`src/rtl/dice_pkg.sv`:
```
// dice_pkg: shared dice face patterns, FSM state encoding and face decode helper
package dice_pkg;
  localparam int PAT_W = 7;
  localparam logic [PAT_W-1:0] FACE_BLANK = 7'b0000000;
  localparam logic [PAT_W-1:0] FACE_1 = 7'b0000001;
  localparam logic [PAT_W-1:0] FACE_2 = 7'b1000010;
  localparam logic [PAT_W-1:0] FACE_3 = 7'b1000011;
  localparam logic [PAT_W-1:0] FACE_4 = 7'b1100110;
  localparam logic [PAT_W-1:0] FACE_5 = 7'b1100111;
  localparam logic [PAT_W-1:0] FACE_6 = 7'b1111110;
  typedef enum logic [1:0] {SETTLE, COUNT, HOLD} state_t;
  function automatic logic [2:0] decode_face(input logic [PAT_W-1:0] p);
    return p == FACE_1 ? 3'd1 : p == FACE_2 ? 3'd2 : p == FACE_3 ? 3'd3 :
           p == FACE_4 ? 3'd4 : p == FACE_5 ? 3'd5 : p == FACE_6 ? 3'd6 : 3'd0;
  endfunction
endpackage

```
`src/rtl/dice_sync.sv`:
```
// dice_sync: W-bit two-flop synchroniser, async active-high reset; ports i_Clk, i_Reset, d (async in), q (synced out)
module dice_sync #(
  parameter int W = 7
) (
  input  logic         i_Clk,
  input  logic         i_Reset,
  input  logic [W-1:0] d,
  output logic [W-1:0] q
);
  logic [W-1:0] m;
  always_ff @(posedge i_Clk or posedge i_Reset)
    if (i_Reset) {q, m} <= '0;
    else {q, m} <= {m, d};
endmodule

```
`src/rtl/dice_pattern_decoder.sv`:
```
// dice_pattern_decoder: debounced dice pattern to face decoder; i_Clk, i_Reset (async), i_Dice in; o_Number, o_Valid (strobe), o_Error, o_Blank out
module dice_pattern_decoder
  import dice_pkg::*;
#(
  parameter int STABLE_CYCLES = 4
) (
  input  logic             i_Clk,
  input  logic             i_Reset,
  input  logic [PAT_W-1:0] i_Dice,
  output logic [2:0]       o_Number,
  output logic             o_Valid,
  output logic             o_Error,
  output logic             o_Blank
);
  localparam int CW = $clog2(STABLE_CYCLES + 1);
  logic [PAT_W-1:0] s, l, a;
  logic [CW-1:0] cnt;
  logic [2:0] face;
  logic diff, done, accept, fresh;
  state_t state, state_nx;
  dice_sync #(.W(PAT_W)) u_sync (.i_Clk(i_Clk), .i_Reset(i_Reset), .d(i_Dice), .q(s));
  assign diff = s != l;
  assign done = cnt == CW'(STABLE_CYCLES - 1);
  always_ff @(posedge i_Clk or posedge i_Reset)
    if (i_Reset) begin
      state <= SETTLE;
      l <= '0;
      cnt <= '0;
    end else begin
      state <= state_nx;
      l <= s;
      cnt <= diff ? '0 : (state != HOLD && !done) ? cnt + 1'b1 : cnt;
    end
  always_comb state_nx = diff ? SETTLE : (state == HOLD || done) ? HOLD : COUNT;
  // a re-accepted copy of the last accepted pattern (bounce) leaves outputs alone
  always_comb begin
    accept = !diff && state != HOLD && done;
    fresh = accept && s != a;
    face = decode_face(s);
  end
  always_ff @(posedge i_Clk or posedge i_Reset)
    if (i_Reset) begin
      a <= FACE_BLANK;
      o_Number <= '0;
      o_Valid <= 1'b0;
      o_Error <= 1'b0;
      o_Blank <= 1'b1;
    end else begin
      o_Valid <= fresh && face != 3'd0;
      if (fresh) begin
        a <= s;
        o_Number <= face;
        o_Error <= face == 3'd0 && s != FACE_BLANK;
        o_Blank <= s == FACE_BLANK;
      end
    end
endmodule

```
`config.mk`:
```
export PLATFORM = ihp-sg13g2
export DESIGN_NAME = dice_pattern_decoder
export DESIGN_NICKNAME = d
export VERILOG_FILES = /design/src/rtl/dice_pkg.sv /design/src/rtl/dice_sync.sv /design/src/rtl/dice_pattern_decoder.sv
export SDC_FILE = /design/constraint.sdc
export NUM_CORES = 1
export LEC_CHECK = 0
export CAP_MARGIN = 0
export CORE_UTILIZATION = 42
export DETAILED_ROUTE_END_ITERATION = 8
export DONT_BUFFER_PORTS = 1
export PLACE_DENSITY_LB_ADDON = 0.08
export SYNTH_ARGS = -nofsm -noshare
export SYNTH_HDL_FRONTEND = slang
export SYNTH_SLANG_ARGS = --single-unit
export TNS_END_PERCENT = 10
```
`constraint.sdc`:
```
create_clock -name i_Clk -period 2.2 [get_ports i_Clk]
set_clock_uncertainty 0.15 [all_clocks]
set_input_delay 0.44 -clock i_Clk [delete_from_list [all_inputs] [get_ports i_Clk]]
set_output_delay 0.44 -clock i_Clk [all_outputs]
set_load 0.02 [all_outputs]
```
`ihp-sg13g2_excerpts/config.mk`:
```
# Excerpt of ihp-sg13g2/config.mk
# A value set with ?= is a default, which the design's own settings replace.
export DONT_USE_CELLS += \
sg13g2_lgcp_1 \
sg13g2_sighold \
sg13g2_slgcp_1 \
sg13g2_dfrbp_2
export CORE_MARGIN ?= 17.5
export PLACE_DENSITY ?= 0.65
export MIN_ROUTING_LAYER    ?= Metal2
export MAX_ROUTING_LAYER    ?= Metal5
```
`ihp-sg13g2_excerpts/tech.lef`:
```
# Excerpt of ihp-sg13g2/lef/sg13g2_tech.lef
LAYER Metal1
  TYPE ROUTING ;
  DIRECTION HORIZONTAL ;
  PITCH 0.42 ;
  WIDTH 0.16 ;
END Metal1
LAYER Metal2
  TYPE ROUTING ;
  DIRECTION VERTICAL ;
  PITCH 0.48 ;
  WIDTH 0.20 ;
END Metal2
LAYER Metal3
  TYPE ROUTING ;
  DIRECTION HORIZONTAL ;
  PITCH 0.42 ;
  WIDTH 0.20 ;
END Metal3
LAYER Metal4
  TYPE ROUTING ;
  DIRECTION VERTICAL ;
  PITCH 0.48 ;
  WIDTH 0.20 ;
END Metal4
LAYER Metal5
  TYPE ROUTING ;
  DIRECTION HORIZONTAL ;
  PITCH 0.42 ;
  WIDTH 0.20 ;
END Metal5
# Excerpt of ihp-sg13g2/lef/sg13g2_stdcell.lef
SITE CoreSite
  CLASS CORE ;
  SIZE 0.48 BY 3.78 ;
END CoreSite
```
`ihp-sg13g2_excerpts/setRC.tcl`:
```
# Excerpt of ihp-sg13g2/setRC.tcl
# kohm/um and pF/um, for estimates until the routed wires are extracted.
set_layer_rc -layer Metal2 -resistance 2.53519E-03 -capacitance 1.69121E-04
set_layer_rc -layer Metal3 -resistance 1.54329E-03 -capacitance 1.82832E-04
set_layer_rc -layer Metal4 -resistance 6.31424E-04 -capacitance 1.66454E-04
set_layer_rc -layer Metal5 -resistance 6.84051E-04 -capacitance 8.57431E-05
set_wire_rc -signal -resistance 2.07259E-03 -capacitance 1.73072E-04
set_wire_rc -clock -resistance 2.48603E-03 -capacitance 1.44812E-04
```
`ihp-sg13g2_excerpts/cells.lib`:
```
/* An excerpt, not the whole library; the values are those that the flow read. Cells: for some kinds
   of gate, the type with the most total area after synthesis (run 1). Some cells of the worst setup
   path after synthesis (run 1) are included. Some of that path's arcs have their delay table, with
   only the index points near the path's slews and loads. Where several tables fit an arc's edges,
   the slowest sets its delay; tables that set no delay on this path are left out. The other tables
   are samples, cut to their first index points. Other cells, attributes and tables are omitted. */
/* ihp-sg13g2/lib/sg13g2_stdcell_typ_1p20V_25C.lib */
library (sg13g2_stdcell_typ_1p20V_25C) {
  delay_model : table_lookup;
  capacitive_load_unit (1,pf);
  leakage_power_unit : "1pW";
  time_unit : "1ns";
  voltage_unit : "1V";
  nom_temperature : 25;
  nom_voltage : 1.2;
  operating_conditions (sg13g2_stdcell_typ_1p20V_25C) {
    process : 1;
    temperature : 25;
    voltage : 1.2;
  }
  lu_table_template (TIMING_DELAY_7x7ds1) {
    variable_1 : input_net_transition;
    variable_2 : total_output_net_capacitance;
  }
  power_lut_template (passive_POWER_7x1ds1) {
    variable_1 : input_transition_time;
  }
  cell (sg13g2_a21oi_1) {
    area : 9.072;
    cell_leakage_power : 114.477;
    pin (Y) {
      direction : "output";
      function : "!((A1*A2)+B1)";
      max_capacitance : 0.3;
    }
    pin (A1) {
      direction : "input";
      capacitance : 0.00301392;
    }
    pin (A2) {
      direction : "input";
      capacitance : 0.00304949;
    }
    pin (B1) {
      direction : "input";
      capacitance : 0.00287829;
    }
  }
  cell (sg13g2_buf_4) {
    area : 14.5152;
    pin (X) {
      direction : "output";
      function : "A";
      max_capacitance : 1.2;
      timing () {
        related_pin : "A";
        timing_sense : positive_unate;
        timing_type : combinational;
        cell_fall (TIMING_DELAY_7x7ds1) {
          index_1 ("0.0966, 0.174, 0.3294");
          index_2 ("0.001, 0.0936");
          values ( \
            "0.0998451, 0.165055", \
            "0.124525, 0.191821", \
            "0.159644, 0.231784" \
          );
        }
      }
    }
    pin (A) {
      direction : "input";
      capacitance : 0.00370215;
    }
  }
  cell (sg13g2_dfrbpq_1) {
    area : 48.9888;
    cell_leakage_power : 510.516;
    pin (Q) {
      direction : "output";
      function : "IQ";
      max_capacitance : 0.3;
      timing () {
        related_pin : "CLK";
        timing_sense : non_unate;
        timing_type : rising_edge;
        cell_rise (TIMING_DELAY_7x7ds1) {
          index_1 ("0.0186, 0.0966");
          index_2 ("0.001, 0.0234, 0.039");
          values ( \
            "0.156312, 0.221556, 0.264872", \
            "0.193883, 0.259702, 0.303134" \
          );
        }
      }
    }
    pin (CLK) {
      direction : "input";
      capacitance : 0.00276968;
      internal_power () {
        rise_power (passive_POWER_7x1ds1) {
          index_1 ("0.0186, 0.0966, 0.174");
          values ( \
            "0.0110468, 0.0106605, 0.0106869" \
          );
        }
      }
    }
    pin (D) {
      direction : "input";
      capacitance : 0.00141962;
    }
    pin (RESET_B) {
      direction : "input";
      capacitance : 0.00508666;
    }
    ff (IQ,IQN) {
      clear : "RESET_B'";
      clocked_on : "CLK";
      next_state : "D";
    }
  }
  cell (sg13g2_mux2_1) {
    area : 18.144;
    cell_leakage_power : 246.339;
    pin (X) {
      direction : "output";
      function : "(!S*A0)+(S*A1)";
      max_capacitance : 0.3;
      timing () {
        related_pin : "S";
        timing_sense : negative_unate;
        timing_type : combinational;
        when : "(A0 * !A1)";
        cell_rise (TIMING_DELAY_7x7ds1) {
          index_1 ("0.0186, 0.0966, 0.174");
          index_2 ("0.001, 0.0234");
          values ( \
            "0.115562, 0.184804", \
            "0.148863, 0.218209", \
            "0.169573, 0.238893" \
          );
        }
      }
    }
    pin (A0) {
      direction : "input";
      capacitance : 0.00278055;
    }
    pin (A1) {
      direction : "input";
      capacitance : 0.00288461;
    }
    pin (S) {
      direction : "input";
      capacitance : 0.00505031;
    }
  }
  cell (sg13g2_nand4_1) {
    area : 10.8864;
    pin (Y) {
      direction : "output";
      function : "!(A*B*C*D)";
      max_capacitance : 0.3;
      timing () {
        related_pin : "D";
        timing_sense : negative_unate;
        timing_type : combinational;
        cell_fall (TIMING_DELAY_7x7ds1) {
          index_1 ("0.0186, 0.0966");
          index_2 ("0.001, 0.0234");
          values ( \
            "0.0829563, 0.26089", \
            "0.108794, 0.289985" \
          );
        }
      }
    }
    pin (A) {
      direction : "input";
      capacitance : 0.00287103;
    }
    pin (B) {
      direction : "input";
      capacitance : 0.00301034;
    }
    pin (C) {
      direction : "input";
      capacitance : 0.00302907;
    }
    pin (D) {
      direction : "input";
      capacitance : 0.00299934;
    }
  }
  cell (sg13g2_nor2_1) {
    area : 7.2576;
    cell_leakage_power : 82.9235;
    pin (Y) {
      direction : "output";
      function : "!(A+B)";
      max_capacitance : 0.3;
    }
    pin (A) {
      direction : "input";
      capacitance : 0.00304068;
    }
    pin (B) {
      direction : "input";
      capacitance : 0.00291906;
    }
  }
  cell (sg13g2_nor4_2) {
    area : 21.7728;
    pin (Y) {
      direction : "output";
      function : "!(A+B+C+D)";
      max_capacitance : 0.6;
      timing () {
        related_pin : "D";
        timing_sense : negative_unate;
        timing_type : combinational;
        cell_rise (TIMING_DELAY_7x7ds1) {
          index_1 ("0.0186, 0.0966, 0.174");
          index_2 ("0.001, 0.0468");
          values ( \
            "0.0622659, 0.339914", \
            "0.0865372, 0.365531", \
            "0.10441, 0.392836" \
          );
        }
      }
    }
    pin (A) {
      direction : "input";
      capacitance : 0.00575888;
    }
    pin (B) {
      direction : "input";
      capacitance : 0.00571716;
    }
    pin (C) {
      direction : "input";
      capacitance : 0.00567206;
    }
    pin (D) {
      direction : "input";
      capacitance : 0.00553397;
    }
  }
  cell (sg13g2_xnor2_1) {
    area : 14.5152;
    cell_leakage_power : 194.767;
    pin (Y) {
      direction : "output";
      function : "!(A^B)";
      max_capacitance : 0.3;
    }
    pin (A) {
      direction : "input";
      capacitance : 0.00562179;
    }
    pin (B) {
      direction : "input";
      capacitance : 0.00508831;
    }
  }
}
```
# Yosys cells after proc, flatten, opt, wreduce, memory -nomap -nowiden
# Index checks and enable logic that the tools add are counted.
dict set report word_totals {
  elab_cells 46
  input_bits 9
  register_bits 39
  output_inout_bits 6
}
dict set report classes {
  mux 10
  addsub 1
  reduce_logical 14
  eq_ne 11
}
# op n
set op_table {}
lappend op_table {{7-bit equality test, second input constant} 5}
lappend op_table {{3-bit two-way mux} 8}
lappend op_table {{7-bit != test} 2}
lappend op_table {{7-bit by 1-bit equality test with 1-bit output, second input constant} 1}
lappend op_table {{7-bit logical NOT} 1}
lappend op_table {{7-bit nonzero test} 1}
lappend op_table {{1-bit logical AND} 6}
lappend op_table {{2-bit two-way mux} 2}
lappend op_table {{3-bit by 1-bit adder with 3-bit output, second input constant} 1}
lappend op_table {{3-bit by 2-bit equality test with 1-bit output, second input constant} 1}
lappend op_table {{3-bit logical NOT} 1}
lappend op_table {{3-bit nonzero test} 1}
lappend op_table {{2-bit equality test, second input constant} 1}
lappend op_table {{1-bit logical NOT} 2}
lappend op_table {{2-bit != test, second input constant} 1}
lappend op_table {{2-bit nonzero test} 1}
lappend op_table {{1-bit logical OR} 1}

# Depth between registers and ports, before layout
# Gate-level depths: netlist (run 1).
dict set report logic_depth {
  word_depth 9
  mapped_depth 6
  mapped_depth_nobuf 5
}

# Hierarchy
# Synthesis (run 1) repeated with hierarchy kept, for this count alone.
dict set report hier_totals {
  cells_unflattened 116
  hier_area_um2 2812.3
}
# mod n_inst area_per_inst_um2 cells_each
set modules_own_cells {}
lappend modules_own_cells {dice_pattern_decoder 1 2119.2 101}
lappend modules_own_cells {dice_sync 1 693.1 15}

# Worst setup path before layout (run 1)
# Ideal clock, no wire load.
dict set report synth_timing {
  path_kind {register -> register}
  start {register u_sync.q[5]}
  end {register o_Error}
  arrival_ns 1.157
  path_buffers 1
  setup_slack_ns 0.775
  period_less_slack_ns 1.425
  path_stages_with_launch 7
  path_cell_list {dfrbpq_1 > xnor2_1 > nand4_1 > nor4_2 > nand4_1 > buf_4 > mux2_1}
}
dict set report synth_via {
  elab_chain_cells 9
}
# item line
set synth_lines {}
lappend synth_lines {{start: declaration} dice_sync.sv:8} ;# output logic [W-1:0] q
lappend synth_lines {{start signal: assignment} dice_sync.sv:13} ;# else {q, m} <= {m, d};
lappend synth_lines {{7-bit equality test} dice_pkg.sv:14} ;# p == FACE_4 ? 3'd4 : p == FACE_5 ? 3'd5 : p == FACE_6 ? 3'd6 : 3'd0;
lappend synth_lines {{3-bit two-way mux (3 in a row)} dice_pkg.sv:14}
lappend synth_lines {{3-bit two-way mux (3 in a row)} dice_pkg.sv:13} ;# return p == FACE_1 ? 3'd1 : p == FACE_2 ? 3'd2 : p == FACE_3 ? 3'd3 :
lappend synth_lines {{3-bit logical NOT} dice_pattern_decoder.sv:53} ;# o_Error <= face == 3'd0 && s != FACE_BLANK;
lappend synth_lines {{1-bit logical AND} dice_pattern_decoder.sv:53}
lappend synth_lines {{end signal: assignment} dice_pattern_decoder.sv:46} ;# o_Error <= 1'b0;
lappend synth_lines {{end signal: assignment} dice_pattern_decoder.sv:53}
lappend synth_lines {{end: declaration} dice_pattern_decoder.sv:12} ;# output logic o_Error,
# Parallel ways exist; a longest one is shown, timed or not.
# A chain may end at the register's enable or synchronous reset.

# Worst setup path after layout (run 1)
dict set report layout_timing {
  start {register u_sync.q[5]}
  end {register a[4]}
}
dict set report layout_via {
  elab_chain_cells 5
}
# item line
set layout_lines {}
lappend layout_lines {{7-bit != test} dice_pattern_decoder.sv:22} ;# assign diff = s != l;
lappend layout_lines {{1-bit logical NOT} dice_pattern_decoder.sv:37} ;# accept = !diff && state != HOLD && done;
lappend layout_lines {{1-bit logical AND (2 in a row)} dice_pattern_decoder.sv:37}
lappend layout_lines {{1-bit logical AND (*)} dice_pattern_decoder.sv:38} ;# fresh = accept && s != a;
lappend layout_lines {{end signal: assignment} dice_pattern_decoder.sv:51} ;# a <= s;
lappend layout_lines {{end: declaration} dice_pattern_decoder.sv:16} ;# logic [PAT_W-1:0] s, l, a;
# Mark *: on every way between the ends. The rest lies on a longest branch, timed or not.

# Use of the excerpt's cells after synthesis (run 1)
# lib_cell n total_area_um2
set synth_cells_by_type {}
lappend synth_cells_by_type {dfrbpq_1 39 1910.6}
lappend synth_cells_by_type {mux2_1 12 217.7}
lappend synth_cells_by_type {xnor2_1 7 101.6}
lappend synth_cells_by_type {nor2_1 8 58.1}
lappend synth_cells_by_type {a21oi_1 6 54.4}
lappend synth_cells_by_type {nand4_1 4 43.5}
lappend synth_cells_by_type {nor4_2 1 21.8}
lappend synth_cells_by_type {buf_4 1 14.5}
lappend synth_cells_by_type {{types not in the excerpt (14)} 38 366.5}
lappend synth_cells_by_type {total 116 2788.7}

# Worst setup path after synthesis (run 1), arc by arc
# Ideal clock, no wire load.
dict set report synth_launch {
  path_kind {register -> register}
  launch_clk_at_ns 0.0000
}
# lib_cell arc edges in_slew_ns fanout load_pF arc_delay_ns t_out_ns
set synth_arcs {}
lappend synth_arcs {dfrbpq_1 CLK->Q rise->rise 0.0000 7 0.0235 0.2128 0.2128}
lappend synth_arcs {xnor2_1 A->Y rise->rise 0.1037 1 0.0031 0.1124 0.3252}
lappend synth_arcs {nand4_1 D->Y rise->fall 0.0636 1 0.0054 0.1328 0.4580}
lappend synth_arcs {nor4_2 D->Y fall->rise 0.1015 5 0.0143 0.1688 0.6268}
lappend synth_arcs {nand4_1 C->Y rise->fall 0.1858 3 0.0136 0.2324 0.8592}
lappend synth_arcs {buf_4 A->X fall->fall 0.1909 10 0.0500 0.1643 1.0235}
lappend synth_arcs {mux2_1 S->X fall->rise 0.0572 1 0.0014 0.1333 1.1568}
dict set report synth_path_end {
  arrival_ns 1.1568
  required_time_ns 1.9312
  setup_slack_ns 0.7745
}

==> qor_table.md, run 1 <==
| Metric | This run | Unit |
|:---|:---|:---|
| Nature of the critical path endpoint | register | - |
| GPL Wtd Cong | 0.490 | - |
| Arrival time of data at the critical path endpoint | 1.59 | ns |
| Area share of and/or/nand/nor cells after synthesis | 11.7 | % |
| Complex-gate fraction of the synthesized area | 2.99 | % |
| WL final | 3.79 | mm |
| Post-placement cell count | 123 | - |
| Metal4 wire length | 47 | um |
| Num ports | 15 | - |
| Startpoint Class | register | - |
| Biggest cell delay along the critical path | 0.28 | ns |
| Antenna violations before repair | 0 | - |
| Setup repair after global routing missed its margin | false | - |
| Max-slew violation count | 0 | - |
| TritonCTS clock tree | done | - |
| DRC violation total after the first TritonRoute iteration | 30 | - |
| CTS buffer count | 9 | - |
| Type of the worst setup path | register to register | - |
| Clock Tree Root | sg13g2_buf_4 | - |
| CP cell instances | xnor2_1, nand4_1, nor4_2, nand4_1, buf_1, mux2_1 | - |
| Diodes inserted | 0 | - |
| Antenna Nets Post-Route | 0 | - |
| Number of I/O port buffers | 0 | - |
| Residual DRC | 0 | - |
| Post-route setup TNS | 0 | ns |
| Most frequent standard cell in the layout excluding fill and tap cells | sg13g2_dfrbpq_1 | - |
| Time the worst path needs with I/O delays and setup | 1.63 | ns |
| Critical path data required time | 2.16 | ns |
| Syn Std Cell Area | 2790 | um2 |
| Top area cells in the synthesized netlist | sg13g2_dfrbpq_1 (69%), sg13g2_mux2_1 (7.8%), sg13g2_xnor2_1 (3.6%), sg13g2_xor2_1 (3.6%), sg13g2_nor2_1 (2.1%) | - |
| Number of filler instances in the final layout | 376 | - |
| Metal2 WL | 2.09 | mm |
| Final Setup Violations | 0 | - |
| Critical Path Slowest Stage Cell | sg13g2_dfrbpq_1 | - |
| Multiplexer share of the synthesized area | 7.81 | % |
| Fin. Hold Viols | 0 | - |
| Hold Buf Count CTS | 0 | - |
| Core region area | 6440 | um2 |
| Number of vias per cell | 6.59 | - |
| Max-slew headroom at the worst pin | 89.2 | % |
| Synth-to-layout area growth | 6.44 | % |
| Wire length of the first global-routing pass | 6.36 | mm |
| Sink Count | 39 | - |
| Post-route non-filler standard cell count | 133 | - |
| Clock Pin Slew Worst Setup and Hold Paths | 0.04 | ns |
| Vias in the first global route | 958 | - |
| Cell taking the most area after synthesis | sg13g2_dfrbpq_1 | - |
| Global-route congestion overflow total | 0 | - |
| Metal3 layer wire length in the routed design | 1.65 | mm |
| DIE AREA | 13,600 | um2 |
| Number of tap cells added at floorplan | 0 | - |
| Level count of the clock H-tree | 3 | - |
| Number of nets in the final layout | 143 | - |
| Vert. Die Dim | 116 | um |
| Fraction of layout instances using a drive strength above 1 | 7.52 | % |
| Pin count of the biggest net entering global routing | 9 | - |
| Number of max-fanout violations in the final report | 0 | - |
| Most frequent cells in the layout | sg13g2_dfrbpq_1 (39), sg13g2_mux2_1 (12), sg13g2_buf_4 (9) | - |
| Number of buffers inserted to repair setup after CTS | 0 | - |
| Critical Path Most Common Cell | sg13g2_nand4_1 | - |
| Cell leakage power | 229 | nW |
| Post-synthesis sequential area ratio | 68.5 | % |
| Fmax | 613 | MHz |
| Ratio of total power to cell area | 440 | nW/um2 |
| Routed wirelength normalized by instance count | 28.5 | um |
| Syn_nets | 125 | - |
| Average footprint of a synthesized cell | 24.0 | um2 |
| Initial core utilization | 43.3 | % |
| Largest family of logic cells by synthesized area | simple AND/OR/NAND/NOR gates | - |
| Worst Hold Class | register to register | - |
| Row count | 21 | - |
| Ys Warns | 1 | - |
| Number of cells upsized or downsized after cts | 0 | - |
| Slew at the pin with the worst max-slew slack | 0.271 | ns |
| Max-cap violation count | 0 | - |
| Area share of the largest cell type after synthesis | 68.5 | % |
| Fraction of synthesized cell area in xor and xnor cells | 7.29 | % |
| Largest fanout on the critical path | 7 | - |
| Outcome | finished, final reports clean | - |
| Number of buffers on the longest clock path | 2 | - |
| Maximum ir drop on the vdd rail | 1.66 | mV |
| Via count | 876 | - |
| Distinct cell type count after synthesis | 22 | - |
| Insertion delay to the later sink of the worst-skew pair | 0.22 | ns |
| Final worst-path cycle share | 74.1 | % |
| Die width | 116 | um |
| Hpwl dp | 2.82 | mm |
| Initial DRT Pass Iterations | 4 | - |
| Count of mapped cells out of synthesis | 116 | - |
| Total GRT Usage | 4.51 | % |
| Number of flip-flops and latches in the synthesized netlist | 39 | - |
## metrics by stage
step	hold slack, ns	area, um2	total power [mW]	setup WS, ns	utilization, %
after global placement	0.0347	2830	1.02	0.608	44.0
after CTS	0.0423	2970	1.32	0.544	46.1
final	0.0430	2970	1.31	0.569	46.1
after floorplan	0.0336	2790	1.00	0.723	-
after global routing	0.0448	2970	1.35	0.415	46.1
after detailed placement	0.0342	2830	1.02	0.566	44.0
## synthesized netlist by cell type
library cell	instances
sg13g2_nand3b_1	2
sg13g2_buf_4	1
sg13g2_and3_1	1
sg13g2_xnor2_1	7
sg13g2_mux2_1	12
sg13g2_xor2_1	7
sg13g2_and2_1	3
sg13g2_nor4_1	2
sg13g2_nand2_1	6
sg13g2_nor4_2	1
sg13g2_or2_1	3
sg13g2_nand4_1	4
sg13g2_nand2b_1	1
sg13g2_a21oi_1	6
sg13g2_inv_1	6
sg13g2_nor2b_1	1
sg13g2_nor3_1	2
sg13g2_o21ai_1	2
sg13g2_nand3_1	1
sg13g2_dfrbpq_1	39
sg13g2_nor2_1	8
sg13g2_a22oi_1	1
## sequential cells by signal, indices dropped and copies added, names as in the netlist, 2 cells and up
signal / count
state: 2
a: 7
u_sync.m: 7
o_Number: 3
cnt: 3
l: 7
u_sync.q: 7
## critical path: cells and delay by family, from the launching register on
| family | cells | cell delay (ns) |
|---|---|---|
| multiplexers | 1 | 0.17 |
| flip-flops | 1 | 0.28 |
| buffers and inverters | 1 | 0.21 |
| AND/OR/NAND/NOR | 3 | 0.55 |
| XOR/XNOR | 1 | 0.15 |
## cell families after synthesis
group	Yosys count
and+or+nand+nor	35
xor gates and xnor gates	14
AOI/OAI and AO/OA	9
buffers and inverters	7
muxes	12
DFF	39
## layout make-up
cell class                      instances  area [um2]  share of cell area (%)
Sequential cell                        39        1910                    64.4
Multi-Input combinational cell         70         831                    28.0
Clock buffer                            9         131                    4.40
Timing Repair Buffer                    8        58.1                    1.96
Inverter                                6        32.7                    1.10
Clock inverter                          1        5.44                   0.183
## layer usage
metal | share of wire [%] | global-route usage, %
Metal5 | 0 | 0
Metal4 | 1.2 | 0
Metal3 | 44 | 6.58
Metal2 | 55 | 12.2
## power breakdown
group	total, mW	switching, mW	internal [mW]
Combinational	0.0307	0.0191	0.0116
Clock	0.301	0.150	0.151
Sequential	0.974	0.0111	0.963
## final timing paths
path / slack [ns] / start / cells after the start / endpoint
worst max-delay path: 0.57 / u_sync.q[5] / 6 / a[4]
worst min-delay path: 0.04 / u_sync.m[5] / 0 / u_sync.q[5]
worst max register to register: 0.57 / u_sync.q[5] / 6 / a[4]
worst min register to register: 0.04 / u_sync.m[5] / 0 / u_sync.q[5]
max in group asynchronous: 1.12 / i_Reset / 3 / o_Error
min in group asynchronous: 0.32 / i_Reset / 1 / u_sync.q[5]
(Power assumes the default switching activity.)
==> inputs of run 2 (changes only) <==
clock period = 1.6 ns   (was 2.2 ns; I/O delays follow)
==> run 2 against run 1 <==
Non-clock buffer count grew 11. Hold slack about the same. Worst setup slack got worse by 0.41 ns. Largest cell class unchanged. Total power is 37% higher. Combinational power up 82%. First-iteration DRC count up 50%. Critical path type unchanged.
==> qor_table.md, run 2 (synthesis gave the netlist of run 1 again) <==
| Metric | This run | Unit | Change |
|:---|:---|:---|:---|
| Final std cell area, no fill | 3120 | um2 | was 2970 um2 |
| Diodes inserted | 0 | - | unchanged |
| Fmax | 693 | MHz | was 613 MHz |
| Proportion of total power due to net switching | 13.1 | % | was 13.8% |
| Hpwl dp | 2.51 | mm | was 2.82 mm |
| GPL Wtd Cong | 0.470 | - | was 0.490 |
| DIE AREA | 13,600 | um2 | unchanged |
| Number of tap cells added at floorplan | 0 | - | unchanged |
| Power share of the combinational group | 3.1 | % | was 2.4% |
| DRC violation total after the first TritonRoute iteration | 45 | - | was 30 |
| Largest fanout on the critical path | 7 | - | unchanged |
| Critical Path Slowest Stage Cell | sg13g2_dfrbpq_1 | - | unchanged |
| Nature of the critical path endpoint | register | - | unchanged |
| Net switching power | 0.236 | mW | was 0.180 mW |
| Die width | 116 | um | unchanged |
| Type of the worst setup path | register to register | - | unchanged |
| Worst path buffer plus inverter count | 1 | - | unchanged |
| Row count | 21 | - | unchanged |
| Initial core utilization | 43.3 | % | unchanged |
| Number of buffers on the longest clock path | 2 | - | unchanged |
| Core region area | 6440 | um2 | unchanged |
| Critical path data required time | 1.55 | ns | was 2.16 ns |
| Time the worst path needs with I/O delays and setup | 1.44 | ns | was 1.63 ns |
| Number of vias per cell | 6.12 | - | was 6.59 |
| Vert. Die Dim | 116 | um | unchanged |
| Initial DRT Pass Iterations | 4 | - | unchanged |
| Insertion delay to the later sink of the worst-skew pair | 0.22 | ns | about the same |
| Most frequent standard cell in the layout excluding fill and tap cells | sg13g2_dfrbpq_1 | - | unchanged |
| Arrival time of data at the critical path endpoint | 1.40 | ns | was 1.59 ns |
| Cell leakage power | 224 | nW | was 229 nW |
| Wire length of the first global-routing pass | 5.94 | mm | was 6.36 mm |
| Via count | 881 | - | was 876 |
| Worst Hold Class | register to register | - | unchanged |
| Max-slew violation count | 0 | - | unchanged |
| Clock Pin Slew Worst Setup and Hold Paths | 0.04 | ns | about the same |
| Relative contribution of sequential cells to total power | 74.4 | % | was 74.6% |
| Setup repair after global routing missed its margin | false | - | unchanged |
| R2R Setup Slk | 0.16 | ns | was 0.57 ns |
| Fraction of layout instances using a drive strength above 1 | 9.72 | % | was 7.52% |
| Level count of the clock H-tree | 3 | - | unchanged |
| Routed wirelength normalized by instance count | 23.8 | um | was 28.5 um |
| Synth-to-layout area growth | 11.8 | % | was 6.44% |
| Clk network pwr share | 22.5 | % | was 23.1% |
| Critical Path Most Common Cell | sg13g2_nand4_1 | - | unchanged |
| Max-slew headroom at the worst pin | 88.2 | % | was 89.2% |
| Pin count of the biggest net entering global routing | 9 | - | unchanged |
| WL final | 3.43 | mm | was 3.79 mm |
| Antenna Nets Post-Route | 0 | - | unchanged |
| Vias in the first global route | 976 | - | was 958 |
| Final Setup Violations | 0 | - | unchanged |
| Final worst-path cycle share | 90.2 | % | was 74.1% |
| Number of I/O port buffers | 0 | - | unchanged |
| Gate family responsible for the most delay along the worst path | simple AND/OR/NAND/NOR gates | - | unchanged |
| Antenna violations before repair | 0 | - | unchanged |
| Outcome | finished, final reports clean | - | unchanged |
| Sink Count | 39 | - | unchanged |
| Post-route setup TNS | 0 | ns | unchanged |
| Global-route congestion overflow total | 0 | - | unchanged |
| Fin. Hold Viols | 0 | - | unchanged |
| Biggest cell delay along the critical path | 0.25 | ns | was 0.28 ns |
| Cell Area, Placed | 2860 | um2 | was 2830 um2 |
| Ratio of total power to cell area | 576 | nW/um2 | was 440 nW/um2 |
| Startpoint Class | register | - | unchanged |
| CTS buffer count | 9 | - | unchanged |
| Most frequent cells in the layout | sg13g2_dfrbpq_1 (39), sg13g2_mux2_1 (12), sg13g2_buf_4 (9) | - | unchanged |
| Clock Tree Root | sg13g2_buf_4 | - | unchanged |
| P_int | 1.56 | mW | was 1.13 mW |
| Number of max-fanout violations in the final report | 0 | - | unchanged |
| CP cell instances | xor2_1, nor4_1, nand4_1, nand4_1, buf_2, mux2_1 | - | was xnor2_1, nand4_1, nor4_2, nand4_1, buf_1, mux2_1 |
| Maximum ir drop on the vdd rail | 2.99 | mV | was 1.66 mV |
| Residual DRC | 0 | - | unchanged |
| Number of nets in the final layout | 154 | - | was 143 |
| TritonCTS clock tree | done | - | unchanged |
| Total GRT Usage | 4.13 | % | was 4.51% |
| Slew at the pin with the worst max-slew slack | 0.295 | ns | was 0.271 ns |
| Max-cap violation count | 0 | - | unchanged |
| Num ports | 15 | - | unchanged |
==> run 2: cell types whose count changed in the layout (fill, tap and decap cells not counted) <==
| cell | previous run | this run |
|---|---|---|
| sg13g2_dlygate4sd3_1 | 0 | 7 |
| sg13g2_buf_2 | 0 | 4 |
==> run 2: final timing paths <==
kind,startpoint,depth (start not counted),to
max,u_sync.q[6],6,a[5]
min,u_sync.m[3],0,u_sync.q[3]
max reg2reg,u_sync.q[6],6,a[5]
min reg2reg,u_sync.m[3],0,u_sync.q[3]
max in group asynchronous,i_Reset,3,a[3]
min in group asynchronous,i_Reset,1,u_sync.q[5]
==> run 2: worst reg2reg max path: cells and delay by family, from the launching register on <==
kind | cells | stage delay (ns)
xor+xnor | 1 | 0.13
buf+inv | 1 | 0.15
flops | 1 | 0.25
mux | 1 | 0.18
simple gates | 3 | 0.47
==> run 2: routing by layer <==
layer	routed length [um]	track usage, %
Metal5	0	0
Metal4	55	0
Metal3	1490	6.11
Metal2	1890	11.1
==> run 2: through the flow <==
stage                     hold slack (ns)  power (mW)  setup slack, ns  utilization, %  instances
after floorplan                    0.0336        1.38            0.175               -        116
after global placement             0.0345        1.40           0.0541            44.5        127
after detailed placement           0.0342        1.40           0.0582            44.5        127
after CTS                          0.0425        1.82           0.0425            48.4        144
after global routing               0.0449        1.86         0.000931            48.4        144
final                              0.0425        1.80            0.157            48.4        144
==> run 2: cell type report <==
cell class              instances  area (um2)
fillers                       359        3320
flip-flops and latches         39        1910
multi-input cells              70         831
repair buffers                 19         209
clock buffers                   9         131
inverters                       6        32.7
clock inverters                 1        5.44
==> run 2: power groups by stage <==
stage	Sequential [mW]	Combinational (mW)	Clock [mW]
after CTS	1.34	0.0566	0.423
after global placement	1.35	0.0470	0
final	1.34	0.0558	0.403
after detailed placement	1.35	0.0463	0
after global routing	1.34	0.0630	0.458
after floorplan	1.35	0.0319	0
==> run 2: repair_timing <==
item                                   4_1_cts  5_1_grt
setup buffers                                0        0
endpoints found under the hold margin        7        0
hold buffers                                 7        0
setup endpoints to repair                    0       12
resized for setup                            0        2
